<file path="src/rtl/approx_prod_accum.sv">
// approx_prod_accum
//   Streaming accumulator placed after the 8x8 approximate multiplier. It
//   accepts one 16-bit product per valid/ready handshake and adds FRAME_LEN
//   products into an unsigned saturating sum. It then presents the frame
//   result on a valid/ready output and holds it until the consumer takes it.
//
// Ports
//   clk        rising-edge clock
//   rst        synchronous, active-high reset
//   in_valid   in_prod carries a product
//   in_ready   block accepts a product this cycle (registered, state only)
//   in_prod    unsigned 16-bit product
//   in_last    (only with APPROX_ACC_LAST_EN) ends the frame early
//   out_valid  frame result valid
//   out_ready  consumer takes the result
//   out_sum    accumulated or saturated frame sum
//   out_count  number of products in the reported frame
//   out_sat    saturation happened at least once in the reported frame
//
// Configuration
//   APPROX_ACC_LAST_EN : when defined, adds in_last after in_prod. An accepted
//   in_last closes the frame early, and out_count reports the real length.
module approx_prod_accum #(
  parameter int ACC_W     = 24,
  parameter int FRAME_LEN = 16,
  parameter int CNT_W     = 8
) (
  input  logic             clk,
  input  logic             rst,
  input  logic             in_valid,
  output logic             in_ready,
  input  logic [15:0]      in_prod,
`ifdef APPROX_ACC_LAST_EN
  input  logic             in_last,
`endif
  output logic             out_valid,
  input  logic             out_ready,
  output logic [ACC_W-1:0] out_sum,
  output logic [CNT_W-1:0] out_count,
  output logic             out_sat
);

  typedef enum logic [0:0] {ACCUM = 1'b0, HOLD = 1'b1} state_t;

  localparam logic [CNT_W-1:0] FRAME_CNT = CNT_W'(FRAME_LEN);

  state_t           state_r, state_s;
  logic [ACC_W-1:0] acc_r, acc_s;
  logic [CNT_W-1:0] cnt_r, cnt_s;
  logic             sat_r, sat_s;
  logic             in_ready_r, out_valid_r;
  logic [ACC_W-1:0] out_sum_r;
  logic [CNT_W-1:0] out_count_r;
  logic             out_sat_r;

  logic             accept_s;
  logic             last_s;
  logic             load_s;
  logic [ACC_W:0]   sum_s;
  logic [CNT_W-1:0] cnt_inc_s;

`ifdef APPROX_ACC_LAST_EN
  assign last_s = in_last;
`else
  assign last_s = 1'b0;
`endif

  // in_ready_r is high only in ACCUM, so no accept can happen while a result is held.
  assign accept_s  = in_valid && in_ready_r;
  // One extra bit catches the carry that signals overflow.
  assign sum_s     = {1'b0, acc_r} + {{(ACC_W-15){1'b0}}, in_prod};
  assign cnt_inc_s = cnt_r + {{(CNT_W-1){1'b0}}, 1'b1};

  // Next-state, accumulator update and result-load decision
  always_comb begin
    state_s = state_r;
    acc_s   = acc_r;
    cnt_s   = cnt_r;
    sat_s   = sat_r;
    load_s  = 1'b0;
    case (state_r)
      ACCUM: begin
        if (accept_s) begin
          cnt_s = cnt_inc_s;
          if (sum_s[ACC_W]) begin
            acc_s = {ACC_W{1'b1}};
            sat_s = 1'b1;
          end else begin
            acc_s = sum_s[ACC_W-1:0];
            sat_s = sat_r;
          end
          if ((cnt_inc_s == FRAME_CNT) || last_s) begin
            state_s = HOLD;
            load_s  = 1'b1;
          end else begin
            state_s = ACCUM;
          end
        end else begin
          state_s = ACCUM;
        end
      end
      HOLD: begin
        if (out_ready) begin
          state_s = ACCUM;
          acc_s   = {ACC_W{1'b0}};
          cnt_s   = {CNT_W{1'b0}};
          sat_s   = 1'b0;
        end else begin
          state_s = HOLD;
        end
      end
      default: begin
        state_s = ACCUM;
        acc_s   = {ACC_W{1'b0}};
        cnt_s   = {CNT_W{1'b0}};
        sat_s   = 1'b0;
      end
    endcase
  end

  // State, accumulator, handshake flags and result registers
  always_ff @(posedge clk) begin
    if (rst) begin
      state_r     <= ACCUM;
      acc_r       <= {ACC_W{1'b0}};
      cnt_r       <= {CNT_W{1'b0}};
      sat_r       <= 1'b0;
      in_ready_r  <= 1'b1;
      out_valid_r <= 1'b0;
      out_sum_r   <= {ACC_W{1'b0}};
      out_count_r <= {CNT_W{1'b0}};
      out_sat_r   <= 1'b0;
    end else begin
      state_r     <= state_s;
      acc_r       <= acc_s;
      cnt_r       <= cnt_s;
      sat_r       <= sat_s;
      in_ready_r  <= (state_s == ACCUM);
      out_valid_r <= (state_s == HOLD);
      // The load captures the values that already include the closing accept.
      if (load_s) begin
        out_sum_r   <= acc_s;
        out_count_r <= cnt_s;
        out_sat_r   <= sat_s;
      end else begin
        out_sum_r   <= out_sum_r;
        out_count_r <= out_count_r;
        out_sat_r   <= out_sat_r;
      end
    end
  end

  assign in_ready  = in_ready_r;
  assign out_valid = out_valid_r;
  assign out_sum   = out_sum_r;
  assign out_count = out_count_r;
  assign out_sat   = out_sat_r;

endmodule

</file>
<file path="config.mk">
export PLATFORM = asap7
export DESIGN_NAME = approx_prod_accum
export DESIGN_NICKNAME = d
export VERILOG_FILES = /design/src/rtl/approx_prod_accum.sv
export SDC_FILE = /design/constraint.sdc
export NUM_CORES = 1
export LEC_CHECK = 0
export BUFFER_PORTS_ARGS = -buffer_cell BUFx3_ASAP7_75t_R
export CAP_MARGIN = 20
export CELL_PAD_IN_SITES_DETAIL_PLACEMENT = 0
export CELL_PAD_IN_SITES_GLOBAL_PLACEMENT = 1
export CORE_MARGIN = 1
export CORE_UTILIZATION = 42
export CORNER = WC
export DETAILED_ROUTE_END_ITERATION = 12
export PLACE_DENSITY_LB_ADDON = 0.1
export SLEW_MARGIN = 0
export SYNTH_ARGS = -nofsm -noshare
export SYNTH_HDL_FRONTEND = slang
export SYNTH_SLANG_ARGS = --single-unit
</file>
<file path="constraint.sdc">
# times in ps, capacitances in fF
create_clock -name clk -period 580 [get_ports clk]
set_input_delay 116 -clock clk [delete_from_list [all_inputs] [get_ports clk]]
set_output_delay 116 -clock clk [all_outputs]
set_load 5 [all_outputs]
</file>
Yosys cells after proc, flatten, opt, wreduce, memory -nomap -nowiden
Cells that the tools add are included.

word-level totals
  word-level logic and storage cells = 30
  output and inout port bits = 35
  register bits after elaboration = 68

operators by class
  bitwise operators = 2
  reduce and logical (&&, ||, !) cells = 1
  muxes and demuxes = 16
  equal/unequal tests = 1
  $add $sub $neg = 2

operators by type and width
  kind                                           number
  2-to-1 mux 24 bit                              3
  one-hot mux 24 bit (2 select lines)            1
  adder 24 x 16 -> 25 bit                        1
  2-to-1 mux 8 bit                               2
  one-hot mux 8 bit (2 select lines)             1
  adder 8 x 1 -> 8 bit, second input constant    1
  == test 8 x 5 -> 1 bit, second input constant  1
  2-to-1 mux 1 bit                               7
  one-hot mux 1 bit (2 select lines)             2
  inverter 1 bit                                 2
  logical AND 1 bit                              1

Depth between registers and ports, before layout
Gate-level depths: netlist (run 1).

  word-level depth = 6
  gate-level depth with buffers = 14
  mapped depth without buffers = 12

Worst setup path before layout (run 1)
Ideal clock, no wire load.

  kind = input to register
  start point = input in_prod[1]
  end point = register out_sum_r[14] (netlist: out_sum[14])
  path slack = -15.9 ps
  cell stages on the path = 12
  path buffers = 1
  library setup time = 27.6 ps
  arrival = 568.4 ps
  required time = 552.4 ps
  cell sequence = INVx1 -> FAx1 -> OR2x2 -> AO221x1 -> OA211x2 -> OR2x2 -> AO22x1 -> AO21x1 -> XNOR2x2 -> AOI21x1 -> OA211x2 -> BUFx2

between the ends
  cells in the longest elaborated chain, start to end = 4

ends and longest elaborated chain
  element                              RTL line  text
  start: declaration                   32        input logic [15:0] in_prod,
  adder 24 x 16 -> 25 bit              71        assign sum_s = {1'b0, acc_r} + {{(ACC_W-15){1'b0}}, in_prod};
  2-to-1 mux 24 bit                    85        if (sum_s[ACC_W]) begin
  2-to-1 mux 24 bit                    83        if (accept_s) begin
  one-hot mux 24 bit (2 select lines)  81        case (state_r)
  end signal: assignment               130       out_sum_r <= {ACC_W{1'b0}};
  end signal: assignment               142       out_sum_r <= acc_s;
  end signal: assignment               146       out_sum_r <= out_sum_r;
  end: declaration                     52        logic [ACC_W-1:0] out_sum_r;

Every way passes these cells.
A chain may end at the register's enable or synchronous reset.

Worst setup path after layout (run 1)
  start point = register acc_r[0]
  end point = register out_sum_r[7] (netlist: out_sum[7])

between the ends
  cells in the longest elaborated chain, start to end = 4

ends and longest elaborated chain
  element                              RTL line  text
  start: declaration                   48        logic [ACC_W-1:0] acc_r, acc_s;
  start signal: assignment             125       acc_r <= {ACC_W{1'b0}};
  start signal: assignment             135       acc_r <= acc_s;
  adder 24 x 16 -> 25 bit              71
  2-to-1 mux 24 bit                    85
  2-to-1 mux 24 bit                    83
  one-hot mux 24 bit (2 select lines)  81

Every way passes these cells.

==> reports/results.txt, run 1 <==
Status: completed
Sequential fraction of the synthesis area: 33.2%
Port bufs: 54
Post-route ant nets: 0
# diodes: 0
Pwr Density: 3880 nW/um2
Dominant cells by area after synthesis: DFFHQNx1, XNOR2x2, AOI21x1, OA21x2, INVx1
Clk slew on worst S/H paths: 36 ps
Buf/Inv on CP: 2
Vias in the first global route: 4074
F_max: 1750 MHz
Die Y: 13.9 um
Main synth FF type: DFFHQNx1
Placeable Area: 138 um2
Remaining Overflow, GRT: 0
Post-synth top cells: DFFHQNx1, INVx1, OA21x2, AO21x1, AOI21x1
Largest area contributor in the synthesized netlist: DFFHQNx1
Syn_area_per_cell: 0.126 um2
DIE AREA: 194 um2
DRC Markers: 0
Worst setup path start: acc_r[0]
Most used cell, CP: AO221x1
Fin crit period: 570 ps
Nature of the critical path endpoint: register
Relative slew margins: 36.8%
Int Power: 0.000194 W
Critical Path End: out_sum[7]
CTS tree: done
Fin. max-slew vios: 0
H-tree Lvls: 3
Starting Density: 43.3%
Flop pwr share: 43.3%
Top sig layer: M5
Routed length on M4: 84 um
Delay-heaviest family, CP: compound AO/OA/AOI/OAI gates
Post-DP HPWL: 922 um
Mapped Cells: 472
Largest net degree at the start of global routing: 48
Cell area after synthesis: 59.7 um2
M2 wire length: 553 um
Logic pwr share: 25.9%
Leakage: 939 nW
CTS Root Cell: BUFx4
RSZ-0062 raised after global routing: yes
Reg-to-Reg Start: acc_r[0]
Number of distinct library cells after synthesis: 42
Count leader, synth: DFFHQNx1
Cells along the critical path: INVx2, NAND2x2, FAx1, OR2x2, AO221x1, OA211x2, OAI21x1, AO21x2, AND2x4, AO221x1, BUFx3, AOI21x1
Crit path kind: register to register
Via density: 6.85
Vias: 4417
Critical Path AT: 640 ps
CTS sink count: 68
Clock Tree Buf Depth: 2
Initial DRT Pass Iterations: 4
Async SR Flop Fraction: 0%
Crit share post-route: 98.4%
Filler cell count: 789
Mapped Nets: 493
NetSw: 0.0000771 W
Slowest cell on crit path: DFFHQNx1
Drt initial violations: 77
Largest fanout on the critical path: 8
WHS Path Cells: 3
Critical Path RT: 650 ps
Die X: 13.9 um
Clock share of power: 30.8%
Startpoint types: register
Cts hold-fix bufs: 0
Area delta synth->final: 17.5%
Boundary Pins: 55
Worst Skew: 6.93 ps
CTS buffer count: 9
First-pass GRT wire length: 1980 um
Tot Pwr: 0.000272 W
Top cell type's share of synthesized area: 33.2%
Max-Cap Viols: 0
Post-synthesis register bit count: 68
Gpl congestion: 0.547
Layout net count: 575
Site Rows: 43
Hold Violations, Final: 0
M3 Wirelength: 582 um
Worst-Skew Late Latency: 93 ps
End-of-flow core utilization: 50.8%
Worst reg2reg setup slack: 10 ps
Wire length per cell: 1.95 um
Final setup vio count: 0
Gr usage total: 8.08%
Worst Reg-to-Reg Cells: 12
CP peak stage delay: 92 ps
HP Class: input pin to register
WL final: 1260 um
Worst Tran Pin Value: 202 ps
Reg-to-reg endpoint: out_sum[7]
Switch share: 28.3%
IR drop worst, VDD: 0.00124 V
Proportion of layout cells with a drive suffix above 1: 41.5%
CP Depth: 12
Number of synthesis warnings: 1
## worst min path at each step
stage                             from           end  slack (ps)
after global placement    out_count[2]  out_count[2]          88
after detailed placement  out_count[7]  out_count[7]          88
final                        out_ready     acc_r[20]          79
after global routing         out_ready     acc_r[20]          71
after floorplan            out_sum[19]   out_sum[19]          86
after CTS                    out_ready     acc_r[20]          74
## flip-flops by register name, indices dropped and copies added (netlist names)
| signal | flops |
|---|---|
| sat_r | 1 |
| cnt_r | 8 |
| out_count | 8 |
| out_sat | 1 |
| out_valid | 1 |
| acc_r | 24 |
| in_ready | 1 |
| out_sum | 24 |
## logic make-up (layout without fill, tap and decap cells)
kind of cell | Yosys count | in the layout | synth area share [%]
flip-flops | 68 | 68 | 33.2
AND/OR/NAND/NOR | 133 | 133 | 20.7
XOR/XNOR | 29 | 29 | 7.87
adder cells (fa/ha/maj) | 3 | 3 | 0.782
AO/OA/AOI/OAI | 151 | 151 | 29.0
buffers and inverters | 88 | 175 | 8.41
## worst min-delay path: stages
cell	delay [ps]
BUFx3	30
OAI21x1	17
AND4x2	31
## cell type report
type | instances | area [um2] | area share, %
clock buffer | 12 | 1.55 | 2.21
tap | 86 | 2.51 | 3.58
inverter | 65 | 2.90 | 4.14
multi-input combinational | 316 | 35.0 | 49.9
clock inverter | 4 | 0.350 | 0.499
sequential | 68 | 19.8 | 28.3
timing repair buffer | 94 | 7.98 | 11.4
## per-stage QoR
stage                     worst slack [ps]  area (um2)  TNS [ps]  std cells  hold WS (ps)
after global routing                 -12.6        70.1      -141        645          70.9
after detailed placement             -30.5        67.7      -822        626          88.2
after floorplan                      -5.40        59.8     -9.56        472          86.1
after CTS                          -0.0800        69.6   -0.0800        642          74.3
final                                 9.50        70.1         0        645          79.3
after global placement               -23.1        67.7      -512        626          87.8
## what timing repair did
action / CTS / global route
pin swaps: 0 / 16
setup buffers: 0 / 3
endpoints found under the hold margin: 0 / 0
setup endpoints to repair: 1 / 38
gates resized for setup: 0 / 10
## routing by layer
layer / global-route usage (%) / vias up
M7: 0 / -
M6: 0 / 0
M5: 2.76 / 0
M4: 2.48 / 36
M3: 15.3 / 192
M2: 19.0 / 2410
M1: - / 1779
## power groups by stage
stage                     registers (W)  clock network, W  logic (W)
after floorplan                0.000122                 0  0.0000545
after global placement         0.000122                 0  0.0000687
after detailed placement       0.000122                 0  0.0000689
after CTS                      0.000118         0.0000857  0.0000692
after global routing           0.000118         0.0000892  0.0000740
final                          0.000118         0.0000838  0.0000705
## placed cells by master, fill, tap and decap left out, types with 3 or more instances in the layout
| cell | netlist | final |
|---|---|---|
| AND2x2 | 21 | 21 |
| AND3x1 | 14 | 14 |
| AND4x1 | 3 | 3 |
| AO21x1 | 31 | 31 |
| AO221x1 | 12 | 12 |
| AO22x1 | 11 | 10 |
| AO32x1 | 8 | 8 |
| AOI211x1 | 3 | 3 |
| AOI21x1 | 31 | 31 |
| BUFx2 | 15 | 28 |
| BUFx3 | 2 | 64 |
| BUFx4 | 0 | 9 |
| DFFHQNx1 | 68 | 68 |
| INVx1 | 63 | 61 |
| INVx2 | 2 | 4 |
| NAND2x1 | 20 | 19 |
| NOR2x1 | 27 | 27 |
| OA211x2 | 8 | 8 |
| OA21x2 | 32 | 32 |
| OAI21x1 | 8 | 8 |
| OR2x2 | 15 | 14 |
| OR3x1 | 17 | 17 |
| OR4x1 | 4 | 4 |
| OR5x1 | 4 | 4 |
| XNOR2x1 | 3 | 3 |
| XNOR2x2 | 23 | 23 |
| XOR2x2 | 3 | 3 |
(Power assumes the default switching activity.)
==> run 2, diff against run 1 <==
--- a/config.mk
+++ b/config.mk
@@ -10,7 +10,7 @@
 export CELL_PAD_IN_SITES_DETAIL_PLACEMENT = 0
 export CELL_PAD_IN_SITES_GLOBAL_PLACEMENT = 1
 export CORE_MARGIN = 1
-export CORE_UTILIZATION = 42
+export CORE_UTILIZATION = 30
 export CORNER = WC
 export DETAILED_ROUTE_END_ITERATION = 12
 export PLACE_DENSITY_LB_ADDON = 0.1
==> run 2 against run 1 <==
Final cell count rose by 3.3%. Die area rose by 34%. Setup slack improved by 3.6 ps. Sequential share of layout area fell by 0.48 points. Non-clock buffer count rose by 5. Count of clock-buffer cells in the layout rose by 4. Global-route usage fell by 1.4 points. Hold slack improved by 0.99 ps. Combinational power rose by 1%. First-iteration DRC count rose by 3.9%. Fmax rose by 0.63%. Sequential power barely moved. Critical path type unchanged. Critical endpoint is now out_sum[10].
==> reports/results.txt, run 2 (synthesis results as in run 1) <==
Nature of the critical path endpoint: register (unchanged)
First-pass GRT wire length: 2190 um (was 1980 um)
Vias: 4370 (was 4417)
Largest net degree at the start of global routing: 48 (unchanged)
Flop pwr share: 40.7% (was 43.3%)
Post-DP HPWL: 1040 um (was 922 um)
Non-filler cells, final: 666 (was 645)
Switch share: 26.0% (was 28.3%)
Boundary Pins: 55 (unchanged)
Critical Path RT: 650 ps (about the same)
Port bufs: 54 (unchanged)
H-tree Lvls: 3 (unchanged)
Site Rows: 51 (was 43)
Crit path kind: register to register (unchanged)
Worst-Skew Late Latency: 94 ps (was 93 ps)
Pwr Density: 4080 nW/um2 (was 3880 nW/um2)
Int Power: 0.000214 W (was 0.000194 W)
Final setup vio count: 0 (unchanged)
Remaining Overflow, GRT: 0 (unchanged)
DRC Markers: 0 (unchanged)
Worst Skew: 7.11 ps (was 6.93 ps)
NetSw: 0.0000755 W (was 0.0000771 W)
Placeable Area: 193 um2 (was 138 um2)
Die Y: 16.1 um (was 13.9 um)
Status: completed (unchanged)
Clk slew on worst S/H paths: 36 ps (about the same)
RSZ-0062 raised after global routing: yes (unchanged)
DIE AREA: 259 um2 (was 194 um2)
IR drop worst, VDD: 0.00111 V (was 0.00124 V)
Leakage: 956 nW (was 939 nW)
Wire length per cell: 2.11 um (was 1.95 um)
Initial DRT Pass Iterations: 4 (unchanged)
CTS Root Cell: BUFx4 (unchanged)
Placed cells: 648 (was 626)
Crit share post-route: 97.7% (was 98.4%)
Largest fanout on the critical path: 3 (was 8)
Max-Cap Viols: 0 (unchanged)
Proportion of layout cells with a drive suffix above 1: 42.2% (was 41.5%)
Clock share of power: 34.8% (was 30.8%)
Worst hold slack: 80.3 ps (was 79.3 ps)
Most common cell after layout, fill and taps aside: DFFHQNx1 (unchanged)
Post-route ant nets: 0 (unchanged)
Gpl congestion: 0.529 (was 0.547)
Fin. max-slew vios: 0 (unchanged)
F_max: 1760 MHz (was 1750 MHz)
Relative slew margins: 21.8% (was 36.8%)
Commonest non-fill, non-tap cells in the layout: DFFHQNx1, BUFx3, INVx1 (unchanged)
Startpoint types: register (unchanged)
Vias in the first global route: 4199 (was 4074)
Critical Path AT: 637 ps (was 640 ps)
Starting Density: 30.9% (was 43.3%)
Worst Tran Pin Value: 250 ps (was 202 ps)
Gr usage total: 6.69% (was 8.08%)
Via density: 6.56 (was 6.85)
# diodes: 0 (unchanged)
CTS tree: done (unchanged)
Hold Violations, Final: 0 (unchanged)
CTS sink count: 68 (unchanged)
CTS buffer count: 9 (unchanged)
Drt initial violations: 80 (was 77)
WL final: 1410 um (was 1260 um)
Logic pwr share: 24.5% (was 25.9%)
Cts hold-fix bufs: 0 (unchanged)
Fin crit period: 567 ps (was 570 ps)
Layout net count: 580 (was 575)
Clock Tree Buf Depth: 2 (unchanged)
Area delta synth->final: 19.5% (was 17.5%)
Die X: 16.1 um (was 13.9 um)
HP Class: input pin to register (unchanged)
[run 2: changes by cell type in the layout (fill, tap and decap cells not counted), moves of 2 or more]
cell,delta
BUFx10,+4
BUFx2,+4
BUFx3,+2
INVx3,-2
INVx5,-2
[run 2: final timing paths]
check / endpoint / from / cells after the start / slack [ps]
worst min-delay path: acc_r[19] / out_ready / 3 / 80
worst max-delay path: out_sum[10] / acc_r[0] / 12 / 13
worst max register to register: out_sum[10] / acc_r[0] / 12 / 13
worst min register to register: out_count[0] / out_count[0] / 2 / 88
[run 2: cell type report]
| class | instances | area (um2) |
|---|---|---|
| flip-flops and latches | 68 | 19.8 |
| inverters | 65 | 2.90 |
| well taps | 102 | 2.97 |
| repair buffers | 99 | 8.33 |
| clock buffers | 16 | 2.36 |
| multi-input cells | 316 | 34.9 |
| fillers | 989 | 122 |
[run 2: critical path, cell delays in order, from the launching register on]
cell	delay [ps]
DFFHQNx1	89
INVx2	22
NAND2x2	22
FAx1	36
OR2x2	46
AO221x1	45
OA211x2	63
OR2x2	41
AO22x2	42
XNOR2x2	40
AO221x1	49
BUFx3	32
AOI21x1	16
[run 2: power by group through the flow]
stage / sequential [W] / combinational, W / clock [W]
2_1_floorplan: 0.000122 / 0.0000545 / 0
3_3_place_gp: 0.000123 / 0.0000703 / 0
3_5_place_dp: 0.000122 / 0.0000702 / 0
4_1_cts: 0.000118 / 0.0000706 / 0.000104
5_1_grt: 0.000118 / 0.0000750 / 0.000107
6_report: 0.000118 / 0.0000713 / 0.000101
[run 2: layer usage]
| layer | GRT usage [%] | up-vias | routed length, um |
|---|---|---|---|
| M3 | 13.7 | 187 | 693 |
| M5 | 1.55 | 0 | 37 |
| M7 | 0 | - | 0 |
| M2 | 14.6 | 2351 | 582 |
| M1 | - | 1790 | - |
| M6 | 0 | 0 | 0 |
| M4 | 2.65 | 42 | 94 |
[run 2: repair_timing]
action / 4_1_cts / 5_1_grt
resized for setup: 0 / 9
setup buffers: 0 / 2
cloned: 0 / 0
endpoints found under the setup margin: 4 / 35
pin swaps: 1 / 14
[run 2: per-stage QoR]
stage	setup WS (ps)	setup TNS [ps]	instance area [um2]	power (W)	util (%)
after detailed placement	-32.5	-785	68.7	0.000193	35.5
after global placement	-27.2	-648	68.7	0.000193	35.5
final	13.1	0	71.3	0.000291	36.9
after floorplan	-5.40	-9.56	59.8	0.000177	-
after CTS	0.563	0	71.0	0.000293	36.7
after global routing	-16.3	-275	71.3	0.000301	36.9
==> run 3, diff against run 2 <==
--- a/config.mk
+++ b/config.mk
@@ -13,6 +13,7 @@
 export CORE_UTILIZATION = 30
 export CORNER = WC
 export DETAILED_ROUTE_END_ITERATION = 12
+export GPL_TIMING_DRIVEN = 0
 export PLACE_DENSITY_LB_ADDON = 0.1
 export SLEW_MARGIN = 0
 export SYNTH_ARGS = -nofsm -noshare
==> run 3 against run 2 <==
The flow now finishes with violations (negative setup slack). Final cell count down 0.30%. Setup slack worse by 35 ps. Clock power down 10%. Final area up 0.33%. Sequential share of layout area down 0.091 points. Critical path depth up 1. Global-route usage down 0.12 points. Clock skew down 0.42 ps. Register-to-register slack worse by 35 ps. Power down 4.6%. Flip-flop and latch count unchanged. Largest power group unchanged.
==> reports/results.txt, run 3 (synthesis results as in run 1) <==
Worst-Skew Late Latency: 93 ps (was 94 ps)
Boundary Pins: 55 (unchanged)
Nature of the critical path endpoint: register (unchanged)
Critical Path AT: 673 ps (was 637 ps)
Worst Reg-to-Reg Cells: 13 (was 12)
Area delta synth->final: 19.9% (was 19.5%)
Starting Density: 30.9% (unchanged)
Multi-input gate area: 35.1 um2 (was 34.9 um2)
Worst Hold Launch: rst (was out_ready)
Startpoint types: register (unchanged)
Wire length per cell: 2.11 um (about the same)
Clock Tree Buf Depth: 2 (unchanged)
Port bufs: 53 (was 54)
Register Area: 19.8 um2 (unchanged)
Proportion of layout cells with a drive suffix above 1: 42.2% (about the same)
H-tree Lvls: 3 (unchanged)
Largest fanout on the critical path: 3 (unchanged)
CTS Root Cell: BUFx4 (unchanged)
Relative slew margins: 60.4% (was 21.8%)
Reg-to-Reg Start: acc_r[0] (unchanged)
First-pass GRT wire length: 2130 um (was 2190 um)
Worst Skew: 6.69 ps (was 7.11 ps)
Crit share post-route: 104% (was 97.7%)
Most common cell after layout, fill and taps aside: DFFHQNx1 (unchanged)
Gr usage total: 6.58% (was 6.69%)
RSZ-0062 raised after global routing: yes (unchanged)
Die X: 16.1 um (unchanged)
Critical Path RT: 651 ps (was 650 ps)
Initial DRT Pass Iterations: 3 (was 4)
Layout net count: 578 (was 580)
CTS sink count: 68 (unchanged)
WHS Path Cells: 3 (unchanged)
Pwr Density: 3880 nW/um2 (was 4080 nW/um2)
Die Y: 16.1 um (unchanged)
Worst reg2reg setup slack: -22 ps (was 13 ps)
Final worst slack: -22.3 ps (was 13.1 ps)
WHS Endpoint: acc_r[20] (was acc_r[19])
DRC Markers: 0 (unchanged)
DIE AREA: 259 um2 (unchanged)
Leakage: 973 nW (was 956 nW)
# diodes: 0 (unchanged)
Filler cell count: 970 (was 989)
Max-Cap Viols: 0 (unchanged)
Gpl congestion: 0.534 (was 0.529)
End-of-flow core utilization: 37.0% (was 36.9%)
Fin crit period: 602 ps (was 567 ps)
CTS tree: done (unchanged)
Largest net degree at the start of global routing: 12 (was 48)
Placeable Area: 193 um2 (unchanged)
Tot Pwr: 0.000278 W (was 0.000291 W)
Worst hold slack: 66.2 ps (was 80.3 ps)
Crit path kind: register to register (unchanged)
F_max: 1660 MHz (was 1760 MHz)
Worst Tran Pin Value: 127 ps (was 250 ps)
Clk slew on worst S/H paths: 36 ps (about the same)
Status: finished, violations left (was completed)
Setup TNS: -262 ps (was 0 ps)
Fin. max-slew vios: 0 (unchanged)
Final setup vio count: 22 (was 0)
CTS buffer count: 9 (unchanged)
Dpl ws: -74.7 ps (was -32.5 ps)
HP Class: input pin to register (unchanged)
Commonest non-fill, non-tap cells in the layout: DFFHQNx1, BUFx3, INVx1 (unchanged)
Reg-to-reg endpoint: out_sum[10] (unchanged)
Hold Violations, Final: 0 (unchanged)
Site Rows: 51 (unchanged)
Vias: 4416 (was 4370)
Via density: 6.65 (was 6.56)
WL final: 1400 um (was 1410 um)
Drt initial violations: 48 (was 80)
Vias in the first global route: 4164 (was 4199)
Remaining Overflow, GRT: 0 (unchanged)
IR drop worst, VDD: 0.00114 V (was 0.00111 V)
Post-route ant nets: 0 (unchanged)
Post-DP HPWL: 1050 um (was 1040 um)
Failing checks: negative setup slack
==> run 3: cell types whose count changed in the layout (fill, tap and decap cells not counted), moves of 2 or more <==
cell and delta:
BUFx2 -9, BUFx4f +5, BUFx8 +2, BUFx6f +3, BUFx10 -3
==> run 3: worst max-delay path by stage <==
stage	startpoint	end	slack, ps	cells past startpoint
after floorplan	in_prod[0]	out_sat	-5	13
after global placement	in_prod[0]	out_sum[14]	-78	13
after detailed placement	in_prod[0]	out_sum[14]	-75	13
after CTS	acc_r[0]	acc_r[10]	-16	13
after global routing	acc_r[0]	acc_r[10]	-36	13
final	acc_r[0]	out_sum[10]	-22	13
==> run 3: final cells by class <==
| class | count | area share [%] |
|---|---|---|
| Clock buffer | 15 | 2.83 |
| Sequential cell | 68 | 27.7 |
| Multi-Input combinational cell | 316 | 49.0 |
| Timing Repair Buffer | 77 | 9.56 |
| Buffer | 20 | 2.57 |
| Tap cell | 102 | 4.16 |
| Inverter | 65 | 4.06 |
| Clock inverter | 1 | 0.102 |
==> run 3: worst max-delay path, cell delays in order, from the launching register on <==
cell and delay [ps]:
DFFHQNx1 91, INVx2 22, NAND2x2 20, FAx1 37
AND2x2 47, AO221x1 50, OA211x2 68, OR2x2 42
AO22x2 42, BUFx3 28, XNOR2x2 38, AO221x1 48
BUFx3 31, AOI21x1 16
==> run 3: report_power, final <==
part | leakage (nW) | internal [W] | switching, W
Combinational | 759 | 0.0000373 | 0.0000304
Clock | 37.6 | 0.0000512 | 0.0000395
Sequential | 177 | 0.000114 | 0.00000454
==> run 3: through the flow <==
step	cell area [um2]	cells
3_3_place_gp	67.4	627
5_1_grt	71.5	664
6_report	71.5	664
3_5_place_dp	67.4	627
4_1_cts	70.2	651
2_1_floorplan	59.8	472
==> run 3: layer usage <==
metal | vias up | wire length (um) | track usage (%)
M2 | 2421 | 623 | 15.3
M5 | 0 | 47 | 1.98
M4 | 43 | 81 | 2.32
M3 | 164 | 648 | 12.5
M1 | 1788 | - | -
M6 | 0 | 0 | 0
M7 | - | 0 | 0
==> run 3: repair_timing <==
item | 4_1_cts | 5_1_grt
hold buffers | 0 | 0
pin swaps | 20 | 22
endpoints found under the setup margin | 29 | 28
resized for setup | 5 | 13
setup buffers | 10 | 14
